$ cat src/rtl/ring_phase_pkg.sv
// ---------------------------------------------------------------------------
// ring_phase_pkg
// Shared types and constants for the ring phase monitor:
//   - RING_WIDTH      : width of the upstream one-hot ring counter (8)
//   - phase_t         : binary ring index
//   - state_e         : monitor FSM states (IDLE, TRACK, FAULT)
//   - fault_code_e    : fault codes (none, not one-hot, illegal jump)
//   - next_phase()    : legal successor of a ring index (mod 8)
// ---------------------------------------------------------------------------
package ring_phase_pkg;

    localparam int RING_WIDTH = 8;

    typedef logic [2:0] phase_t;

    typedef enum logic [1:0] {
        ST_IDLE  = 2'b00,
        ST_TRACK = 2'b01,
        ST_FAULT = 2'b10
    } state_e;

    typedef enum logic [1:0] {
        FC_NONE         = 2'b00,
        FC_NOT_ONEHOT   = 2'b01,
        FC_ILLEGAL_JUMP = 2'b10
    } fault_code_e;

    // 3-bit arithmetic wraps 7 -> 0, which is exactly the ring successor.
    function automatic phase_t next_phase(input phase_t p);
        return p + 3'd1;
    endfunction

endpackage

$ cat src/rtl/onehot_encoder_8.sv
// ---------------------------------------------------------------------------
// onehot_encoder_8
// Combinational one-hot to binary index encoder for the 8-bit ring.
// Ports:
//   vec_in     [7:0] : sample from the ring counter
//   idx_out    [2:0] : binary index (meaningful only when onehot_out is 1)
//   onehot_out       : 1 when exactly one bit of vec_in is set
// ---------------------------------------------------------------------------
module onehot_encoder_8
    import ring_phase_pkg::*;
(
    input  logic [RING_WIDTH-1:0] vec_in,
    output phase_t                idx_out,
    output logic                  onehot_out
);

    always_comb begin
        // NOTE: every output of a combinational block gets a default first so
        // no path leaves it unassigned (that would infer a latch).
        idx_out = '0;
        for (int i = 0; i < RING_WIDTH; i++) begin
            if (vec_in[i]) begin
                idx_out = idx_out | phase_t'(i);
            end
        end
        // Non-zero with no second set bit: clearing the lowest set bit leaves 0.
        onehot_out = (vec_in != '0) &&
                     ((vec_in & (vec_in - RING_WIDTH'(1))) == '0);
    end

endmodule

$ cat src/rtl/ring_phase_monitor.sv
// ---------------------------------------------------------------------------
// ring_phase_monitor
// Watches an 8-bit one-hot ring counter, reports its phase, counts completed
// revolutions and flags illegal samples.
// Ports:
//   Clk_In, Reset_In (async, active-high)
//   Enable_In        : sample qualifier; low means Count_In is ignored
//   Clear_In         : synchronous clear of revolutions, fault, stall, state
//   Count_In   [7:0] : one-hot ring state
//   Phase_Out  [2:0] : index of last accepted sample
//   Valid_Out        : high while tracking
//   Rev_Count_Out    : completed revolutions (wraps)
//   Wrap_Pulse_Out   : one-cycle pulse on each 7 -> 0 advance
//   Fault_Out, Fault_Code_Out[1:0] : sticky fault and its cause
//   Stall_Out        : hold watchdog flag
// Build option: define RING_PHASE_MONITOR_STALL_CHECK_EN to include the stall
// watchdog; otherwise Stall_Out is constant 0.
// ---------------------------------------------------------------------------
module ring_phase_monitor
    import ring_phase_pkg::*;
#(
    parameter int REV_WIDTH   = 16,
    parameter int STALL_LIMIT = 32
) (
    input  logic                  Clk_In,
    input  logic                  Reset_In,
    input  logic                  Enable_In,
    input  logic                  Clear_In,
    input  logic [RING_WIDTH-1:0] Count_In,
    output logic [2:0]            Phase_Out,
    output logic                  Valid_Out,
    output logic [REV_WIDTH-1:0]  Rev_Count_Out,
    output logic                  Wrap_Pulse_Out,
    output logic                  Fault_Out,
    output logic [1:0]            Fault_Code_Out,
    output logic                  Stall_Out
);

    phase_t      sample_idx;
    logic        sample_onehot;

    state_e      state_q, state_d;
    phase_t      phase_q, phase_d;
    logic        valid_q, valid_d;
    logic [REV_WIDTH-1:0] rev_q, rev_d;
    logic        wrap_q, wrap_d;
    logic        fault_q, fault_d;
    fault_code_e code_q, code_d;

    onehot_encoder_8 u_enc (
        .vec_in     (Count_In),
        .idx_out    (sample_idx),
        .onehot_out (sample_onehot)
    );

    always_comb begin
        state_d = state_q;
        phase_d = phase_q;
        rev_d   = rev_q;
        wrap_d  = 1'b0;
        fault_d = fault_q;
        code_d  = code_q;

        if (Clear_In) begin
            // Clear wins over any wrap/fault on the same edge; phase is kept.
            state_d = ST_IDLE;
            rev_d   = '0;
            fault_d = 1'b0;
            code_d  = FC_NONE;
        end else if (Enable_In) begin
            case (state_q)
                ST_IDLE: begin
                    // Non-one-hot samples are ignored until the ring settles.
                    if (sample_onehot) begin
                        state_d = ST_TRACK;
                        phase_d = sample_idx;
                    end
                end
                ST_TRACK: begin
                    if (!sample_onehot) begin
                        state_d = ST_FAULT;
                        fault_d = 1'b1;
                        code_d  = FC_NOT_ONEHOT;
                    end else if (sample_idx == phase_q) begin
                        // Hold: legal, nothing moves.
                    end else if (sample_idx == next_phase(phase_q)) begin
                        phase_d = sample_idx;
                        if (phase_q == 3'd7) begin
                            wrap_d = 1'b1;
                            rev_d  = rev_q + REV_WIDTH'(1);
                        end
                    end else begin
                        state_d = ST_FAULT;
                        fault_d = 1'b1;
                        code_d  = FC_ILLEGAL_JUMP;
                    end
                end
                default: begin
                    // FAULT is left only through Clear_In or reset.
                end
            endcase
        end
        valid_d = (state_d == ST_TRACK);
    end

    // NOTE: async reset covers every flop here; there is no storage array, so
    // nothing is left without a defined reset value.
    always_ff @(posedge Clk_In or posedge Reset_In) begin
        if (Reset_In) begin
            state_q <= ST_IDLE;
            phase_q <= '0;
            valid_q <= 1'b0;
            rev_q   <= '0;
            wrap_q  <= 1'b0;
            fault_q <= 1'b0;
            code_q  <= FC_NONE;
        end else begin
            // NOTE: non-blocking assignments so every flop samples pre-edge values.
            state_q <= state_d;
            phase_q <= phase_d;
            valid_q <= valid_d;
            rev_q   <= rev_d;
            wrap_q  <= wrap_d;
            fault_q <= fault_d;
            code_q  <= code_d;
        end
    end

`ifdef RING_PHASE_MONITOR_STALL_CHECK_EN
    localparam int STALL_CW = $clog2(STALL_LIMIT + 1);

    logic [STALL_CW-1:0] stall_cnt_q, stall_cnt_d;
    logic                stall_q, stall_d;
    logic                track_sample;
    logic                hold_evt;
    logic                adv_evt;

    assign track_sample = Enable_In && !Clear_In && (state_q == ST_TRACK) && sample_onehot;
    assign hold_evt     = track_sample && (sample_idx == phase_q);
    assign adv_evt      = track_sample && (sample_idx == next_phase(phase_q));

    always_comb begin
        stall_cnt_d = stall_cnt_q;
        stall_d     = stall_q;
        if (Clear_In) begin
            stall_cnt_d = '0;
            stall_d     = 1'b0;
        end else if (hold_evt) begin
            // Count saturates at the limit; the flag rises on the limit-th hold.
            if (stall_cnt_q < STALL_CW'(STALL_LIMIT)) begin
                stall_cnt_d = stall_cnt_q + STALL_CW'(1);
            end
            if (stall_cnt_q >= STALL_CW'(STALL_LIMIT - 1)) begin
                stall_d = 1'b1;
            end
        end else if (adv_evt) begin
            stall_cnt_d = '0;
        end
    end

    always_ff @(posedge Clk_In or posedge Reset_In) begin
        if (Reset_In) begin
            stall_cnt_q <= '0;
            stall_q     <= 1'b0;
        end else begin
            stall_cnt_q <= stall_cnt_d;
            stall_q     <= stall_d;
        end
    end

    assign Stall_Out = stall_q;
`else
    assign Stall_Out = 1'b0;
`endif

    assign Phase_Out      = phase_q;
    assign Valid_Out      = valid_q;
    assign Rev_Count_Out  = rev_q;
    assign Wrap_Pulse_Out = wrap_q;
    assign Fault_Out      = fault_q;
    assign Fault_Code_Out = code_q;

endmodule
$ cat config.mk
export PLATFORM = asap7
export DESIGN_NAME = ring_phase_monitor
export DESIGN_NICKNAME = d
export VERILOG_FILES = /design/src/rtl/ring_phase_pkg.sv /design/src/rtl/onehot_encoder_8.sv /design/src/rtl/ring_phase_monitor.sv
export SDC_FILE = /design/constraint.sdc
export NUM_CORES = 1
export LEC_CHECK = 0
export ABC_AREA = 1
export BUFFER_PORTS_ARGS = -buffer_cell BUFx2_ASAP7_75t_R
export CORE_ASPECT_RATIO = 1.4
export CORE_MARGIN = 0.75
export CORE_UTILIZATION = 57
export CORNER = TC
export DETAILED_ROUTE_END_ITERATION = 8
export PLACE_DENSITY_LB_ADDON = 0.12
export SLEW_MARGIN = 20
export SYNTH_ARGS = -nofsm -noshare
export SYNTH_HDL_FRONTEND = slang
export SYNTH_SLANG_ARGS = --single-unit
export TNS_END_PERCENT = 50
$ cat constraint.sdc
# times in ps, capacitances in fF
create_clock -name Clk_In -period 343 [get_ports Clk_In]
set_input_delay 34.3 -clock Clk_In [delete_from_list [all_inputs] [get_ports Clk_In]]
set_output_delay 34.3 -clock Clk_In [all_outputs]
set_load 2 [all_outputs]
==> impl_metrics.ini <==
[synthesis]
yosys-top-cells-area = DFFASRHQNx1, NAND2x1, INVx1, AOI21x1, OAI21x1
netlist_area_before_placement_sq_um = 28.48
post-synth-top-area-cell = DFFASRHQNx1
postSynthRegisterBits = 26
syn_warnings = 1
sequential_area_share_after_synthesis_pct = 34.61
synthesis.instances = 213
synth.distinct_cells = 31
synth_top_cell_area_share_pct = 34.61
avgSynthCellArea_sq_um = 0.1337

[placed_design]
globalplace.congestion = 0.5079
half_perimeter_wire_length_after_detailed_placement_um = 369.9
port_buffer_cells = 35

[finish]
register_cell_area_after_layout_sq_um = 9.856
final_layout_size_suffix_gt1_share_pct = 33.09
layout.filler_cells = 280
multi_input_comb_area_sq_um = 16.29
flow.area_growth_from_synthesis_pct = 20.12
finalNetCount = 291
final_core_util_pct = 71.09
antenna_cells_inserted = 0

[drt]
via_per_inst = 5.482
detail_route.wirelength_um = 438
remaining_drc_errors = 0
detail_route.iter0.violations = 18
drt-wirelength-per-cell_um = 1.296
drtAntennaViolNets = 0
detailedRoute.firstPassIterationCount = 2
wl_m3_um = 255
route.m4.wl_um = 19
routed-via-count = 1853
routedLengthm2_um = 146

[grt]
grtUsageTotal_pct = 8.227
grt_start_max_net_pins = 27
grt_first_pass_wirelength_um = 786
grt_pass1_vias = 1888
gr-total-overflow = 0

[min_path]
hp-class = in2reg
min_delay_path_depth = 3

[sta]
timing.final.hold_violations = 0
hold-worst-slack_ps = 7.985
total_negative_setup_slack_ps = 0
max_slew_margin_pct = 30.97
slew_viol_final = 0
fmaxAchievable_mhz = 3251
timing.final.crit_share_pct = 89.67
fin_skew_ps = 6.208
number_of_failing_setup_endpoints_in_the_final_timing_report = 0
worstMarginPinSlew_ps = 220.9
grt_setup_unrepaired = no
fin_crit_ps = 307.6

[clocking]
cts.hold.buffers_added = 0
clk_transition_reported_paths_ps = 47
cts.sinks = 26
ctsResizeCount = 0
post-cts-setup-buffers = 0
cts_tree = done
numCtsBuffers = 3
cts_root_buf = BUFx2
clk_latency_ps = 52
h_tree_depth = 1
clockBufferDepth = 2

[floorplanning]
die_width_um = 7.473
die_ar_sq_um = 73.70
initial_standard_cell_utilization_of_the_core_pct = 59.18
core_area_sq_um = 48.11
num_rows = 30
io_pins = 37
die_height_um = 9.862

[power_and_ir_drop]
power_density_nw_per_um2 = 4278
share_seq_of_total_power_pct = 39.0
peakVddDrop_uv = 1591
internal_power_uw = 81.61
p_clk_share_pct = 26.4
p_leak_uw = 0.02406
p_sw_share_pct = 44.22
power.combinational.fraction_pct = 34.6
p_switching_uw = 64.71

[worst_setup_path]
cp_data_required_time_ps = 375
crit_path_start_kind = register
worst_ep_arrival_time_ps = 340
crit_fanout = 5
path_class = reg2reg
critical_path_endpoint_category = register
r2r.worst_path.cells = 9

[job]
drv.max_cap_violation_count = 0

[outcome]
run_status = completed
## power by group through the flow
stage / Clock (uW) / Sequential, uW / Combinational, uW
3_3_place_gp: 0 / 59.2 / 50.6
3_5_place_dp: 0 / 59.2 / 51.0
6_report: 38.6 / 57.1 / 50.7
4_1_cts: 39.0 / 57.1 / 51.0
2_1_floorplan: 0 / 59.3 / 40.2
5_1_grt: 41.9 / 57.2 / 53.8
## registers in the layout, summed over array words and instances (netlist names)
name	cells
Fault_Out	1
Rev_Count_Out	16
Fault_Code_Out	2
Wrap_Pulse_Out	1
state_q	2
Phase_Out	3
Valid_Out	1
## stage by stage
stage	total power, uW	setup slack [ps]	std cells	instance area, sq um
floorplan	99.50	42.31	238	29.57
global placement	109.7	46.46	334	33.91
detailed placement	110.2	41.35	334	33.91
CTS	147.2	35.12	338	34.20
global route	152.9	21.70	338	34.20
finish	146.3	35.42	338	34.20
## Yosys cell counts (all sizes together)
master and count:
INV 45, NOR2 30, DFFASRHQN 26, NAND2 26
AOI21 15, OAI21 15, AO22 9, XOR2 9
AND2 8, NAND3 6, AO21 5, AND3 3
NOR3 3, OA21 3, BUF 2, OR3 2
AOI211 1, OAI22 1, OR4 1, TIEHI 1
TIELO 1, XNOR2 1
## cell type report
| cell class | count | area share (%) |
|---|---|---|
| Multi-Input combinational cell | 138 | 47.61 |
| Sequential cell | 26 | 28.81 |
| Timing Repair Buffer | 38 | 8.227 |
| Inverter | 45 | 5.925 |
| Tap cell | 60 | 5.115 |
| Tie cell | 27 | 3.453 |
| Clock buffer | 3 | 0.6394 |
| Clock inverter | 1 | 0.2131 |
## worst paths after layout
check                             startpoint           endpoint  slack (ps)
max in group asynchronous           Reset_In       Phase_Out[1]         274
min                                 Clear_In  Fault_Code_Out[0]           8
min reg2reg                Fault_Code_Out[1]  Fault_Code_Out[1]          53
min in group asynchronous           Reset_In          Fault_Out          31
max reg2reg                 Rev_Count_Out[1]  Rev_Count_Out[11]          35
max                         Rev_Count_Out[1]  Rev_Count_Out[11]          35
## cell usage in the layout (no fill, tap or decap), drive strengths merged
master     instances
INV               46
BUF               41
NOR2              30
DFFASRHQN         26
TIEHI             26
NAND2             26
AOI21             15
OAI21             15
XOR2               9
AO22               9
AND2               8
NAND3              6
AO21               5
OA21               3
AND3               3
NOR3               3
OR3                2
XNOR2              1
AOI211             1
OR4                1
OAI22              1
TIELO              1
## logic make-up (layout without fill, tap and decap cells)
family	Yosys count	in the layout	synth area share (%)
other	2	27	0.3072
AOI/OAI and AO/OA	49	49	20.63
and+or+nand+nor	79	79	30.88
xor gates and xnor gates	10	10	5.684
buffers and inverters	47	87	7.885
DFF	26	26	34.61
## layer usage
metal / share of wire [%] / track usage, %
M6: 0 / 0
M3: 58 / 19.79
M2: 33 / 14.93
M7: 0 / 0
M5: 3.9 / 3.165
M4: 4.3 / 1.621
## worst max-delay path, cell delays in order (launching register included)
cell         delay, ps
DFFASRHQNx1         85
NOR2x2              24
NAND2x2             25
NOR3x2              22
NAND3x2             24
NOR2x2              23
NAND2x1             32
AND2x2              29
OAI21x1             11
OAI21x1             10
No activity file was read; power rests on OpenSTA's default activity.
